--- config.mk ---
export PLATFORM = asap7
export DESIGN_NAME = cosim_scoreboard_flat
export DESIGN_NICKNAME = d
export VERILOG_FILES = /design/src/rtl/cosim_scoreboard_if.sv /design/src/rtl/cosim_scoreboard.sv /design/src/flat_wrapper.sv
export SDC_FILE = /design/constraint.sdc
export NUM_CORES = 1
export LEC_CHECK = 0
export BUFFER_PORTS_ARGS = -buffer_cell BUFx2_ASAP7_75t_R
export CAP_MARGIN = 10
export CORE_MARGIN = 1.5
export CORE_UTILIZATION = 60
export CORNER = BC
export CTS_CLUSTER_SIZE = 16
export DETAILED_ROUTE_END_ITERATION = 12
export PLACE_DENSITY = 0.84
export SLEW_MARGIN = 20
export SYNTH_ARGS = -nofsm -noshare
export SYNTH_HDL_FRONTEND = slang
export SYNTH_SLANG_ARGS = --single-unit
export TNS_END_PERCENT = 1
--- constraint.sdc ---
# times in ps, capacitances in fF
create_clock -name CLK -period 370 [get_ports CLK]
set_input_delay 37 -clock CLK [delete_from_list [all_inputs] [get_ports CLK]]
set_output_delay 37 -clock CLK [all_outputs]
set_load 2 [all_outputs]
--- src/rtl/cosim_scoreboard_if.sv ---
// Handshake and result bundle for cosim_scoreboard.
//   gold_valid/gold_data/gold_ready : golden stream, valid/ready handshake
//   dut_valid/dut_data/dut_ready    : DUT stream, valid/ready handshake
//   match_cnt/mismatch_cnt          : saturating pair counters
//   err_flag, first_err_*           : sticky first-mismatch capture
//   timeout_flag                    : sticky one-sided stall indication
// master = stream producer / result observer, slave = the scoreboard.
// W and CNT_W must match the parameters of the attached scoreboard.
interface cosim_scoreboard_if #(
    parameter int unsigned W     = 16,
    parameter int unsigned CNT_W = 16
);
    logic             gold_valid;
    logic [W-1:0]     gold_data;
    logic             gold_ready;
    logic             dut_valid;
    logic [W-1:0]     dut_data;
    logic             dut_ready;
    logic [CNT_W-1:0] match_cnt;
    logic [CNT_W-1:0] mismatch_cnt;
    logic             err_flag;
    logic [W-1:0]     first_err_gold;
    logic [W-1:0]     first_err_dut;
    logic [CNT_W-1:0] first_err_idx;
    logic             timeout_flag;

    modport master (
        output gold_valid, gold_data, dut_valid, dut_data,
        input  gold_ready, dut_ready, match_cnt, mismatch_cnt, err_flag,
        input  first_err_gold, first_err_dut, first_err_idx, timeout_flag
    );

    modport slave (
        input  gold_valid, gold_data, dut_valid, dut_data,
        output gold_ready, dut_ready, match_cnt, mismatch_cnt, err_flag,
        output first_err_gold, first_err_dut, first_err_idx, timeout_flag
    );
endinterface

--- src/rtl/cosim_scoreboard.sv ---
// In-order co-simulation scoreboard. Buffers a golden and a DUT stream in
// separate DEPTH-entry FIFOs, compares heads pairwise one per cycle, keeps
// saturating match/mismatch counters, captures the first mismatch and flags
// a stall where only one side has data for TIMEOUT cycles.
// Ports:
//   CLK    : clock, rising edge
//   _RESET : asynchronous active-low reset
//   clear  : synchronous clear of FIFOs, counters and flags (ready stays high)
//   sb     : cosim_scoreboard_if.slave, streams in and results out
module cosim_scoreboard #(
    parameter int unsigned W       = 16,
    parameter int unsigned DEPTH   = 4,
    parameter int unsigned CNT_W   = 16,
    parameter int unsigned TIMEOUT = 256
) (
    input  logic              CLK,
    input  logic              _RESET,
    input  logic              clear,
    cosim_scoreboard_if.slave sb
);
    localparam int unsigned AW     = $clog2(DEPTH);
    localparam int unsigned WAIT_W = (TIMEOUT > 0) ? $clog2(TIMEOUT + 1) : 1;
    localparam logic [WAIT_W-1:0] WAIT_MAX = WAIT_W'(TIMEOUT);

    logic [W-1:0]      r_gold_mem [DEPTH];
    logic [W-1:0]      r_dut_mem  [DEPTH];
    // Extra MSB on each pointer separates full from empty.
    logic [AW:0]       r_gold_wr, r_gold_rd, r_dut_wr, r_dut_rd;
    logic              r_rdy_en;
    logic [CNT_W-1:0]  r_match_cnt, r_mismatch_cnt, r_cmp_idx, r_first_err_idx;
    logic              r_err_flag, r_timeout_flag;
    logic [W-1:0]      r_first_err_gold, r_first_err_dut;
    logic [WAIT_W-1:0] r_wait_cnt;

    logic              w_gold_empty, w_gold_full, w_dut_empty, w_dut_full;
    logic              w_gold_push, w_dut_push, w_cmp, w_one_side, w_equal;
    logic              w_timeout_hit;
    logic [W-1:0]      w_gold_head, w_dut_head;
    logic [WAIT_W-1:0] w_wait_nxt;

    assign w_gold_empty = (r_gold_wr == r_gold_rd);
    assign w_dut_empty  = (r_dut_wr == r_dut_rd);
    assign w_gold_full  = (r_gold_wr[AW] != r_gold_rd[AW]) &&
                          (r_gold_wr[AW-1:0] == r_gold_rd[AW-1:0]);
    assign w_dut_full   = (r_dut_wr[AW] != r_dut_rd[AW]) &&
                          (r_dut_wr[AW-1:0] == r_dut_rd[AW-1:0]);

    // r_rdy_en holds both readies low through reset and the first edge after.
    assign sb.gold_ready = r_rdy_en & ~w_gold_full;
    assign sb.dut_ready  = r_rdy_en & ~w_dut_full;
    assign w_gold_push   = sb.gold_valid & sb.gold_ready;
    assign w_dut_push    = sb.dut_valid & sb.dut_ready;

    assign w_gold_head = r_gold_mem[r_gold_rd[AW-1:0]];
    assign w_dut_head  = r_dut_mem[r_dut_rd[AW-1:0]];
    assign w_cmp       = ~w_gold_empty & ~w_dut_empty;
    assign w_one_side  = w_gold_empty ^ w_dut_empty;
    assign w_equal     = (w_gold_head == w_dut_head);

    // Stall counter: counts while exactly one side holds data, holds at TIMEOUT.
    always_comb begin
        w_wait_nxt = r_wait_cnt;
        if (!w_one_side) begin
            w_wait_nxt = '0;
        end else if (r_wait_cnt != WAIT_MAX) begin
            w_wait_nxt = r_wait_cnt + 1'b1;
        end
        w_timeout_hit = (TIMEOUT != 0) && (w_wait_nxt == WAIT_MAX);
    end

    // Storage carries no reset; entries are only read while marked valid.
    always_ff @(posedge CLK) begin
        if (w_gold_push && !clear) r_gold_mem[r_gold_wr[AW-1:0]] <= sb.gold_data;
        if (w_dut_push && !clear)  r_dut_mem[r_dut_wr[AW-1:0]]   <= sb.dut_data;
    end

    always_ff @(posedge CLK or negedge _RESET) begin
        if (!_RESET) begin
            r_rdy_en         <= 1'b0;
            r_gold_wr        <= '0;
            r_gold_rd        <= '0;
            r_dut_wr         <= '0;
            r_dut_rd         <= '0;
            r_match_cnt      <= '0;
            r_mismatch_cnt   <= '0;
            r_cmp_idx        <= '0;
            r_err_flag       <= 1'b0;
            r_first_err_gold <= '0;
            r_first_err_dut  <= '0;
            r_first_err_idx  <= '0;
            r_timeout_flag   <= 1'b0;
            r_wait_cnt       <= '0;
        end else if (clear) begin
            // Same-edge pushes and compares are dropped.
            r_rdy_en         <= 1'b1;
            r_gold_wr        <= '0;
            r_gold_rd        <= '0;
            r_dut_wr         <= '0;
            r_dut_rd         <= '0;
            r_match_cnt      <= '0;
            r_mismatch_cnt   <= '0;
            r_cmp_idx        <= '0;
            r_err_flag       <= 1'b0;
            r_first_err_gold <= '0;
            r_first_err_dut  <= '0;
            r_first_err_idx  <= '0;
            r_timeout_flag   <= 1'b0;
            r_wait_cnt       <= '0;
        end else begin
            r_rdy_en   <= 1'b1;
            r_wait_cnt <= w_wait_nxt;
            if (w_timeout_hit) r_timeout_flag <= 1'b1;
            if (w_gold_push) r_gold_wr <= r_gold_wr + 1'b1;
            if (w_dut_push)  r_dut_wr  <= r_dut_wr + 1'b1;
            if (w_cmp) begin
                r_gold_rd <= r_gold_rd + 1'b1;
                r_dut_rd  <= r_dut_rd + 1'b1;
                r_cmp_idx <= r_cmp_idx + 1'b1;
                if (w_equal) begin
                    if (r_match_cnt != '1) r_match_cnt <= r_match_cnt + 1'b1;
                end else begin
                    if (r_mismatch_cnt != '1) r_mismatch_cnt <= r_mismatch_cnt + 1'b1;
                    if (!r_err_flag) begin
                        r_err_flag       <= 1'b1;
                        r_first_err_gold <= w_gold_head;
                        r_first_err_dut  <= w_dut_head;
                        r_first_err_idx  <= r_cmp_idx;
                    end
                end
            end
        end
    end

    assign sb.match_cnt      = r_match_cnt;
    assign sb.mismatch_cnt   = r_mismatch_cnt;
    assign sb.err_flag       = r_err_flag;
    assign sb.first_err_gold = r_first_err_gold;
    assign sb.first_err_dut  = r_first_err_dut;
    assign sb.first_err_idx  = r_first_err_idx;
    assign sb.timeout_flag   = r_timeout_flag;
endmodule

--- src/flat_wrapper.sv ---
// flat-port wrapper written by rule: the top's interface ports become plain ports
module cosim_scoreboard_flat 
#(
    parameter int unsigned W       = 16,
    parameter int unsigned DEPTH   = 4,
    parameter int unsigned CNT_W   = 16,
    parameter int unsigned TIMEOUT = 256
)
  (CLK, _RESET, clear, sb_gold_valid, sb_gold_data, sb_dut_valid, sb_dut_data, sb_gold_ready, sb_dut_ready, sb_match_cnt, sb_mismatch_cnt, sb_err_flag, sb_first_err_gold, sb_first_err_dut, sb_first_err_idx, sb_timeout_flag);
  cosim_scoreboard_if #(.W(W), .CNT_W(CNT_W)) sb_i ();
  input  logic CLK;
  input  logic _RESET;
  input  logic clear;
  input wire logic [$bits(sb_i.gold_valid)-1:0] sb_gold_valid;
  input wire logic [$bits(sb_i.gold_data)-1:0] sb_gold_data;
  input wire logic [$bits(sb_i.dut_valid)-1:0] sb_dut_valid;
  input wire logic [$bits(sb_i.dut_data)-1:0] sb_dut_data;
  output wire logic [$bits(sb_i.gold_ready)-1:0] sb_gold_ready;
  output wire logic [$bits(sb_i.dut_ready)-1:0] sb_dut_ready;
  output wire logic [$bits(sb_i.match_cnt)-1:0] sb_match_cnt;
  output wire logic [$bits(sb_i.mismatch_cnt)-1:0] sb_mismatch_cnt;
  output wire logic [$bits(sb_i.err_flag)-1:0] sb_err_flag;
  output wire logic [$bits(sb_i.first_err_gold)-1:0] sb_first_err_gold;
  output wire logic [$bits(sb_i.first_err_dut)-1:0] sb_first_err_dut;
  output wire logic [$bits(sb_i.first_err_idx)-1:0] sb_first_err_idx;
  output wire logic [$bits(sb_i.timeout_flag)-1:0] sb_timeout_flag;
  assign sb_i.gold_valid = sb_gold_valid;
  assign sb_i.gold_data = sb_gold_data;
  assign sb_i.dut_valid = sb_dut_valid;
  assign sb_i.dut_data = sb_dut_data;
  assign sb_gold_ready = sb_i.gold_ready;
  assign sb_dut_ready = sb_i.dut_ready;
  assign sb_match_cnt = sb_i.match_cnt;
  assign sb_mismatch_cnt = sb_i.mismatch_cnt;
  assign sb_err_flag = sb_i.err_flag;
  assign sb_first_err_gold = sb_i.first_err_gold;
  assign sb_first_err_dut = sb_i.first_err_dut;
  assign sb_first_err_idx = sb_i.first_err_idx;
  assign sb_timeout_flag = sb_i.timeout_flag;
  cosim_scoreboard #(.W(W), .DEPTH(DEPTH), .CNT_W(CNT_W), .TIMEOUT(TIMEOUT)) u_core (.CLK(CLK), ._RESET(_RESET), .clear(clear), .sb(sb_i));
endmodule
==> metrics.txt, run 1 <==
Critical Path AT 408 ps; Synth Instances 1,262; Worst-Skew Late Latency 75 ps; multi-input gate area in the final layout 79.2 µm²; Worst Path Max Fanout 42; final number of hold-violating endpoints 0; DR vias 12,100; die height 20.1 µm; CTS root buffer BUFx4; Setup Fix Bufs, Post-CTS 0; hold_buf cts 70; drt pass-1 iters 4; I/O pins 121; first-pass GRT wire length 5480 µm; max cap viols 0; mapped cell area 175 µm²; Startpoint Class flop; Initial Utilization 0.614; commonest cells in the netlist 162 x NAND2x1, 140 x INVx1, 138 x OA21x2; final WL 3410 µm; worst rel slew slack 0.533; number of port buffers 120; M3 WL 1690 µm; Worst EP required 428 ps; syn avg cell area 0.139 µm²; setup TNS 0 ps; gp weighted congestion 0.553; Max Fclk 2860 MHz; RSZ-0062 raised after global routing no; Worst Hold Class input pin to flop; # fillers 1,497; core footprint 285 µm²; Total Power 2580 µW; FF+latch area 82.8 µm²; post-cts resize count 0; area leader, netlist DFFASRHQNx1; Layout Area Growth over Synthesis 15.0%; Seq/Total Area, Yosys 0.473; Slew @ Worst Pin 150 ps; Final Setup Violations 0; routed wire length per instance 2.01 µm; Min Hold Slack 3.92 ps; Sink Count 248; Yosys top cell area share 0.260; critical path, cell by cell BUFx6f, NAND2x1, OA211x2, NOR2x1, XOR2x2, AND4x1, AND5x2, AO21x1, BUFx6f, OA21x2, OA21x2; post-DR vias/cell 7.15; final worst path period need 350 ps; Worst path slowest cell DFFASRHQNx1; outcome complete, no violations; Clk pin slew, worst setup/hold paths 12 ps; most common cell in the netlist NAND2x1; power per cell area 12,800 nW/µm²; M4 wire len 346 µm; share of cells above drive strength 1 0.358; largest net degree at the start of global routing 70; M2 wire length 1270 µm; antenna viol nets, final 0; total grt overflow 0; initial DRC count 301; Max Clock Skew 6.37 ps; Total GRT Usage 0.100; largest cells by area after synthesis DFFASRHQNx1 26%, DFFHQNx1 21%, NAND2x1 8.1%, OA21x2 8.1%, AO21x1 5.0%; Tcrit/Tclk final 0.946; Antenna Cells 0; Yosys reg bits 248; die footprint 403 µm²; CTS tree built; vias in the first global route 10,900; Crit path largest cell delay 53 ps; WS Path Type flop to flop; Worst VDD drop 5570 µV; Max clock buf depth 3; die width 20.1 µm; Final Max Slew Viols 0; Final #Nets 1,590; Row Count 62; Final HPWL DP 2350 µm; H-Tree Level Count 1; Ys Warns 1; Worst setup EP type flop; TritonCTS buffer count 29; Top FF cell, synth DFFHQNx1; DRC 0; P_leak 0.112 µW; Synth cell types 34; asr flop ratio synth 0.484
## cell type report
type,instances,area share
Timing Repair Buffer,220,0.0837
Sequential cell,248,0.412
Clock buffer,45,0.0318
Clock inverter,7,0.00348
Inverter,142,0.0310
Multi-Input combinational cell,791,0.394
Tie cell,121,0.0263
Tap cell,124,0.0180
## per-layer routing
layer  GRT usage  share of wire
M7             0              0
M6             0              0
M3         0.206           0.49
M2         0.242           0.37
M4        0.0197           0.10
M5        0.0196          0.029
## stage by stage
stage	util	setup slack [ps]	area [µm²]	std cells
after detailed placement	0.662	41.0	189	1571
final	0.706	19.9	201	1698
after CTS	0.705	36.4	201	1693
after global routing	0.706	12.7	201	1698
after global placement	0.662	44.6	189	1571
after floorplan	-	66.0	180	1382
## worst max-delay path, delay by kind of cell, from the launching register on
kind,cells,cell delay [ps]
flops,1,53
xor+xnor,1,28
buf+inv,2,51
simple gates,4,86
compound gates,4,84
## flip-flops by register name, indices dropped and copies added, names as in the netlist, 3 cells and up
signal / count
u_core.r_gold_wr: 3
u_core.r_dut_rd: 3
u_core.sb.match_cnt: 16
u_core.r_dut_mem: 64
u_core.sb.mismatch_cnt: 16
u_core.r_gold_rd: 3
u_core.sb.first_err_gold: 16
u_core.r_cmp_idx: 16
u_core.sb.first_err_dut: 16
u_core.r_dut_wr: 3
u_core.r_gold_mem: 64
u_core.r_wait_cnt: 9
u_core.sb.first_err_idx: 16
## cells by family after synthesis
kind of cell,share of synthesized area
and+or+nand+nor,0.200
AOI/OAI and AO/OA,0.220
DFF,0.473
buffers and inverters,0.0734
xor gates and xnor gates,0.0321
other,0.000250
## final timing paths
path,from,cells past startpoint,endpoint,slack (ps)
min in group asynchronous,_RESET,3,u_core.sb.match_cnt[3],8
max,u_core.r_gold_rd[1],11,u_core.sb.first_err_dut[6],20
min,sb_gold_data[13],4,u_core.r_gold_mem[0][13],4
max reg2reg,u_core.r_gold_rd[1],11,u_core.sb.first_err_dut[6],20
min reg2reg,u_core.sb.first_err_gold[3],1,u_core.sb.first_err_gold[3],39
max in group asynchronous,_RESET,4,u_core.sb.first_err_gold[13],271
## power breakdown
group          total, µW  internal, µW  switching, µW
sequential          1110          1010           98.7
combinational        672           369            303
clock                798           434            364
## placed cells by master (no fill, tap or decap), drive strengths merged, types with 22 or more instances in the layout
master	n
AND3	37
AND2	22
TIEHI	121
DFFHQN	128
AOI21	38
AO21	99
OA211	53
OR3	31
DFFASRHQN	120
NOR2	54
OA21	138
NAND2	163
XOR2	27
INV	148
OR2	35
BUF	265
OAI21	37
Power figures use the tool's default switching activity.
==> run 2, diff against run 1 <==
--- a/config.mk
+++ b/config.mk
@@ -12,6 +12,7 @@
 export CORNER = BC
 export CTS_CLUSTER_SIZE = 16
 export DETAILED_ROUTE_END_ITERATION = 12
+export MAX_ROUTING_LAYER = M5
 export PLACE_DENSITY = 0.84
 export SLEW_MARGIN = 20
 export SYNTH_ARGS = -nofsm -noshare
==> metrics.txt, run 2 (synthesis gave the netlist of run 1 again) <==
largest net degree at the start of global routing 70 (unchanged); Critical R2R Capture u_core.sb.first_err_dut[12] (was u_core.sb.first_err_dut[6]); Pint 1820 µW (was 1810 µW); commonest cells after routing, fill and taps aside 201 x BUFx2, 162 x NAND2x1, 141 x INVx1, 138 x OA21x2, 128 x DFFHQNx1 (was 204 x BUFx2, 162 x NAND2x1, 141 x INVx1, 138 x OA21x2, 128 x DFFHQNx1); drt pass-1 iters 4 (unchanged); worst rel slew slack 0.461 (was 0.533); final number of hold-violating endpoints 0 (unchanged); Worst Hold Class input pin to flop (unchanged); Final #Nets 1,585 (was 1,590); WP buf/inv 2 (unchanged); routed wire length per instance 2.05 µm (was 2.01 µm); critical path, cell by cell BUFx6f, NAND2x1, OA211x2, NOR2x1, XOR2x2, AND4x1, AND5x2, AO21x1, BUFx6f, OA21x2, OA21x2 (unchanged); register share of total power 0.431 (was 0.429); core footprint 285 µm² (unchanged); P_leak 0.111 µW (was 0.112 µW); hold_buf cts 70 (unchanged); CTS tree built (unchanged); Startpoint Class flop (unchanged); TritonCTS buffer count 28 (was 29); RR Startpoint u_core.r_gold_rd[1] (unchanged); die height 20.1 µm (unchanged); setup slack, reg-to-reg 22 ps (was 20 ps); final WL 3460 µm (was 3410 µm); Worst Path Max Fanout 43 (was 42); multi-input gate area in the final layout 79.2 µm² (unchanged); Crit path largest cell delay 46 ps (was 53 ps); WS Path Type flop to flop (unchanged); max cap viols 0 (unchanged); Clock power frac 0.307 (was 0.310); initial DRC count 309 (was 301); critical path's top delay family simple AND/OR/NAND/NOR gates (unchanged); total grt overflow 0 (unchanged); Sink Count 248 (unchanged); Tcrit/Tclk final 0.939 (was 0.946); DR vias 12,000 (was 12,100); Slew @ Worst Pin 173 ps (was 150 ps); number of port buffers 120 (unchanged); RSZ-0062 raised after global routing no (unchanged); setup TNS 0 ps (unchanged); Net Sw Frac 0.293 (was 0.297); Row Count 62 (unchanged); # fillers 1,477 (was 1,497); Initial Utilization 0.614 (unchanged); CTS root buffer BUFx4 (unchanged); H-Tree Level Count 1 (unchanged); Worst setup EP type flop (unchanged); CP Depth 11 (unchanged); pre-CTS setup slack 42.2 ps (was 41.0 ps); power share of the combinational group 0.262 (was 0.261); placed insts 1,571 (unchanged); Hold Startpoint sb_gold_data[6] (was sb_gold_data[13]); Max Clock Skew 6.68 ps (was 6.37 ps); FF+latch area 82.8 µm² (unchanged); Setup Fix Bufs, Post-CTS 0 (unchanged); setup ws final 22.4 ps (was 19.9 ps); DRC 0 (unchanged); Worst-Skew Late Latency 75 ps (about the same); power per cell area 12,800 nW/µm² (about the same); die footprint 403 µm² (unchanged); outcome complete, no violations (unchanged); Final HPWL DP 2400 µm (was 2350 µm); commonest non-fill, non-tap cell in the layout BUFx2 (unchanged); R2R depth 11 (unchanged); final worst path period need 348 ps (was 350 ps); share of cells above drive strength 1 0.355 (was 0.358); Worst VDD drop 5740 µV (was 5570 µV); Final Setup Violations 0 (unchanged); Final Max Slew Viols 0 (unchanged); total net switching power 754 µW (was 766 µW); Worst path slowest cell DFFASRHQNx1 (unchanged); vias in the first global route 11,000 (was 10,900); Worst setup endpoint u_core.sb.first_err_dut[12] (was u_core.sb.first_err_dut[6]); gp weighted congestion 0.621 (was 0.553); Layout Area Growth over Synthesis 14.6% (was 15.0%); fin cells 1,692 (was 1,698); antenna viol nets, final 0 (unchanged); Total GRT Usage 0.133 (was 0.100); die width 20.1 µm (unchanged); Max Fclk 2880 MHz (was 2860 MHz); Clk pin slew, worst setup/hold paths 13 ps (was 12 ps); post-cts resize count 0 (unchanged); Worst EP required 428 ps (about the same); Antenna Cells 0 (unchanged); Critical Path AT 405 ps (was 408 ps); first-pass GRT wire length 5520 µm (was 5480 µm); I/O pins 121 (unchanged); Max clock buf depth 3 (unchanged); Worst Setup SP u_core.r_gold_rd[1] (unchanged); post-DR vias/cell 7.09 (was 7.15)
run 2: worst min path at each step:
stage                                  end  slack, ps  cells past startpoint
2_1_floorplan          u_core.r_cmp_idx[0]         20                      0
3_3_place_gp   u_core.sb.first_err_idx[15]         39                      1
3_5_place_dp   u_core.sb.first_err_idx[14]         40                      1
4_1_cts            u_core.r_gold_mem[0][8]          1                      4
5_1_grt            u_core.r_gold_mem[0][8]        0.4                      4
6_report           u_core.r_gold_mem[0][6]          3                      4
run 2: cell type report:
| type | count | share of cell area |
|---|---|---|
| timing repair buffer | 216 | 0.0819 |
| inverter | 142 | 0.0311 |
| clock inverter | 3 | 0.000873 |
| tie | 121 | 0.0264 |
| multi-input combinational | 791 | 0.395 |
| tap | 124 | 0.0180 |
| sequential | 248 | 0.413 |
| clock buffer | 47 | 0.0329 |
run 2: per-stage QoR:
| step | power, µW | util | cell area [µm²] | hold slack, ps |
|---|---|---|---|---|
| CTS | 2570 | 0.703 | 200 | 1.38 |
| floorplan | 1670 | - | 180 | 20.1 |
| finish | 2570 | 0.704 | 200 | 2.77 |
| detailed placement | 1780 | 0.662 | 188 | 39.5 |
| global placement | 1780 | 0.662 | 188 | 39.3 |
| global route | 2640 | 0.704 | 200 | 0.362 |
run 2: per-layer routing:
layer / GRT usage / wire, µm
M3: 0.212 / 1740
M5: 0.0208 / 91
M4: 0.0198 / 352
M7: - / 0
M6: - / 0
M2: 0.242 / 1280
run 2: power by group through the flow:
stage	clock network [µW]	registers [µW]	logic [µW]
2_1_floorplan	0	1120	550
3_3_place_gp	0	1130	646
3_5_place_dp	0	1130	652
4_1_cts	790	1110	671
5_1_grt	824	1110	701
6_report	790	1110	672
run 2: tightest hold or removal path, cell delays in order:
cell and delay (ps):
BUFx2 10, BUFx2 12, BUFx2 15, AO21x1 15
==> run 3, diff against run 2 <==
--- a/config.mk
+++ b/config.mk
@@ -5,15 +5,17 @@
 export SDC_FILE = /design/constraint.sdc
 export NUM_CORES = 1
 export LEC_CHECK = 0
+export ABC_AREA = 1
 export BUFFER_PORTS_ARGS = -buffer_cell BUFx2_ASAP7_75t_R
 export CAP_MARGIN = 10
 export CORE_MARGIN = 1.5
-export CORE_UTILIZATION = 60
+export CORE_UTILIZATION = 62
 export CORNER = BC
+export CTS_BUF_LIST = BUFx4_ASAP7_75t_R
 export CTS_CLUSTER_SIZE = 16
 export DETAILED_ROUTE_END_ITERATION = 12
 export MAX_ROUTING_LAYER = M5
-export PLACE_DENSITY = 0.84
+export PLACE_DENSITY = 0.86
 export SLEW_MARGIN = 20
 export SYNTH_ARGS = -nofsm -noshare
 export SYNTH_HDL_FRONTEND = slang
==> metrics.txt, run 3 <==
Worst-Skew Late Latency 72 ps (was 75 ps); M2 wire length 1450 µm (was 1280 µm); Crit path largest cell delay 66 ps (was 46 ps); Placed Area 220 µm² (was 188 µm²); power per cell area 12,300 nW/µm² (was 12,800 nW/µm²); Worst setup EP type flop (unchanged); vias in the first global route 12,800 (was 11,000); CTS root buffer BUFx4 (unchanged); Sink Count 248 (unchanged); RSZ-0062 raised after global routing no (unchanged); most frequent CP cell NOR2x1; Total GRT Usage 0.138 (was 0.133); Initial Utilization 0.628 (was 0.614); initial DRC count 274 (was 309); number of port buffers 120 (unchanged); drt pass-1 iters 4 (unchanged); Top FF cell, synth DFFHQNx1 (unchanged); Max Clock Skew 6.43 ps (was 6.68 ps); DR vias 14,000 (was 12,000); critical path's top delay family compound AO/OA/AOI/OAI gates (was simple AND/OR/NAND/NOR gates); CTS tree built (unchanged); Antenna Cells 0 (unchanged); antenna viol nets, final 0 (unchanged); commonest non-fill, non-tap cell in the layout NAND2x1 (was BUFx2); die footprint 453 µm² (was 403 µm²); commonest cells after routing, fill and taps aside 241 x NAND2x1, 235 x NOR2x1, 188 x BUFx2, 171 x INVx1, 128 x DFFHQNx1 (was 201 x BUFx2, 162 x NAND2x1, 141 x INVx1, 138 x OA21x2, 128 x DFFHQNx1); Final #Nets 1,905 (was 1,585); Max clock buf depth 3 (unchanged); Final HPWL DP 2830 µm (was 2400 µm); final instance area 232 µm² (was 200 µm²); max cap viols 0 (unchanged); Worst EP required 423 ps (was 428 ps); core footprint 330 µm² (was 285 µm²); P_leak 0.131 µW (was 0.111 µW); Setup Fix Bufs, Post-CTS 0 (unchanged); largest cells by area after synthesis DFFASRHQNx1 22%, DFFHQNx1 18%, NAND2x1 10%, NOR2x1 9.9%, OAI21x1 6.5% (was DFFASRHQNx1 26%, DFFHQNx1 21%, NAND2x1 8.1%, OA21x2 8.1%, AO21x1 5.0%); Startpoint Class flop (unchanged); asr flop ratio synth 0.484 (unchanged); Seq/Total Area, Yosys 0.399 (was 0.473); M3 WL 2030 µm (was 1740 µm); Clk pin slew, worst setup/hold paths 14 ps (was 13 ps); M4 wire len 383 µm (was 352 µm); Worst Path Max Fanout 47 (was 43); TritonCTS buffer count 42 (was 28); final WL 3980 µm (was 3460 µm); Slew @ Worst Pin 250 ps (was 173 ps); area leader, netlist DFFASRHQNx1 (unchanged); most common cell in the netlist NAND2x1 (unchanged); R2R depth 12 (was 11); Yosys top cell area share 0.219 (was 0.260); Worst VDD drop 3420 µV (was 5740 µV); post-DR vias/cell 6.88 (was 7.09); I/O pins 121 (unchanged); Final Max Slew Viols 0 (unchanged); final number of hold-violating endpoints 0 (unchanged); Layout Area Growth over Synthesis 11.8% (was 14.6%); Tcrit/Tclk final 0.967 (was 0.939); die width 21.3 µm (was 20.1 µm); WP buf/inv 2 (unchanged); total grt overflow 0 (unchanged); commonest cells in the netlist 241 x NAND2x1, 235 x NOR2x1, 169 x INVx1 (was 162 x NAND2x1, 140 x INVx1, 138 x OA21x2); die height 21.3 µm (was 20.1 µm); Final Setup Violations 0 (unchanged); final core utilization 0.702 (was 0.704); outcome complete, no violations (unchanged); WS Path Type flop to flop (unchanged); CP Depth 12 (was 11); worst rel slew slack 0.218 (was 0.461); Yosys reg bits 248 (unchanged); syn avg cell area 0.132 µm² (was 0.139 µm²); final worst path period need 358 ps (was 348 ps); # fillers 1,745 (was 1,477); share of cells above drive strength 1 0.272 (was 0.355); Critical Path AT 411 ps (was 405 ps); first-pass GRT wire length 6410 µm (was 5520 µm); Synth Instances 1,570 (was 1,262); Ys Warns 1 (unchanged); largest net degree at the start of global routing 121 (was 70); H-Tree Level Count 2 (was 1); gp weighted congestion 0.602 (was 0.621); setup TNS 0 ps (unchanged); Row Count 67 (was 62); Synth cell types 38 (was 34); critical path, cell by cell BUFx3, NOR2x1, OAI21x1, NAND2x1, XNOR2x2, NOR2x1, NAND2x1, NOR2x1, AOI21x1, BUFx6f, AO21x1, AOI21x1 (was BUFx6f, NAND2x1, OA211x2, NOR2x1, XOR2x2, AND4x1, AND5x2, AO21x1, BUFx6f, OA21x2, OA21x2); routed wire length per instance 1.96 µm (was 2.05 µm); DRC 0 (unchanged); Worst Hold Class input pin to async pin (was input pin to flop); mapped cell area 207 µm² (was 175 µm²); Worst path slowest cell DFFASRHQNx1 (unchanged); Max Fclk 2800 MHz (was 2880 MHz)
[run 3: cell types whose count changed in the layout (fill, tap and decap cells not counted), moves of 23 or more]
cell / delta
NAND2x1: +79
INVx1: +30
BUFx4: +58
OAI21x1: +79
OR2x2: -34
NOR2x1: +182
OR3x1: -28
NAND3x1: +29
AND2x2: +23
OA211x2: -52
OA21x2: -45
NAND2x2: +30
BUFx8: -28
[run 3: cell families (layout without fill, tap and decap cells)]
kind of cell           after synthesis  in the layout  synth area share
AO/OA/AOI/OAI                      358            358             0.183
buffers and inverters              260            469            0.0798
AND/OR/NAND/NOR                    651            651             0.297
other                                1            121          0.000211
XOR/XNOR                            52             52            0.0406
flip-flops                         248            248             0.399
[run 3: final cells by class]
cell class | count | area (µm²) | share of cell area
inverter | 174 | 7.84 | 0.0338
sequential | 248 | 82.8 | 0.357
timing repair buffer | 220 | 17.0 | 0.0732
clock buffer | 61 | 6.23 | 0.0269
clock inverter | 14 | 0.802 | 0.00346
tap | 134 | 3.91 | 0.0169
multi-input combinational | 1061 | 108 | 0.466
tie | 121 | 5.29 | 0.0228
[run 3: final timing paths]
kind                            slack [ps]                       start                           to
worst max-delay path                    12         u_core.r_gold_rd[0]   u_core.sb.first_err_idx[7]
worst min-delay path                   0.9                      _RESET       u_core.sb.match_cnt[9]
worst max register to register          12         u_core.r_gold_rd[0]   u_core.sb.first_err_idx[7]
worst min register to register          39  u_core.sb.first_err_idx[9]   u_core.sb.first_err_idx[9]
max in group asynchronous              287                      _RESET  u_core.sb.first_err_gold[2]
min in group CLK                         4             sb_dut_data[11]      u_core.r_dut_mem[1][11]
[run 3: metal layers]
layer	track usage	part of all wire	up-vias
M1	-	-	5426
M2	0.247	0.36	7604
M4	0.0216	0.096	135
M7	-	0	-
M3	0.222	0.51	818
M5	0.0231	0.030	0
M6	-	0	0
[run 3: power breakdown]
group	switching, µW	internal, µW
clock network	376	400
logic	509	437
registers	95.5	1020
total	980	1860
[run 3: metrics by stage]
step / power [µW] / setup WS, ps / hold WS [ps] / cells
3_3_place_gp: 2060 / 47.6 / 38.8 / 1889
2_1_floorplan: 1960 / 67.1 / 20.1 / 1690
5_1_grt: 2930 / 5.66 / 0.921 / 2033
3_5_place_dp: 2070 / 43.6 / 39.0 / 1889
6_report: 2840 / 12.3 / 0.858 / 2033
4_1_cts: 2850 / 37.3 / 0.219 / 2031
[run 3: worst register-to-register path: stages (launching register included)]
cell and delay [ps]:
DFFASRHQNx1 66, BUFx3 39, NOR2x1 19, OAI21x1 8, NAND2x1 24, XNOR2x2 34
NOR2x1 8, NAND2x1 7, NOR2x1 13, AOI21x1 17, BUFx6f 25, AO21x1 69
AOI21x1 9
[run 3: repair_timing]
action / CTS / global route
resized for setup: 0 / 0
endpoints found under the setup margin: 0 / 0
hold endpoints to repair: 135 / 2
hold buffers: 67 / 2
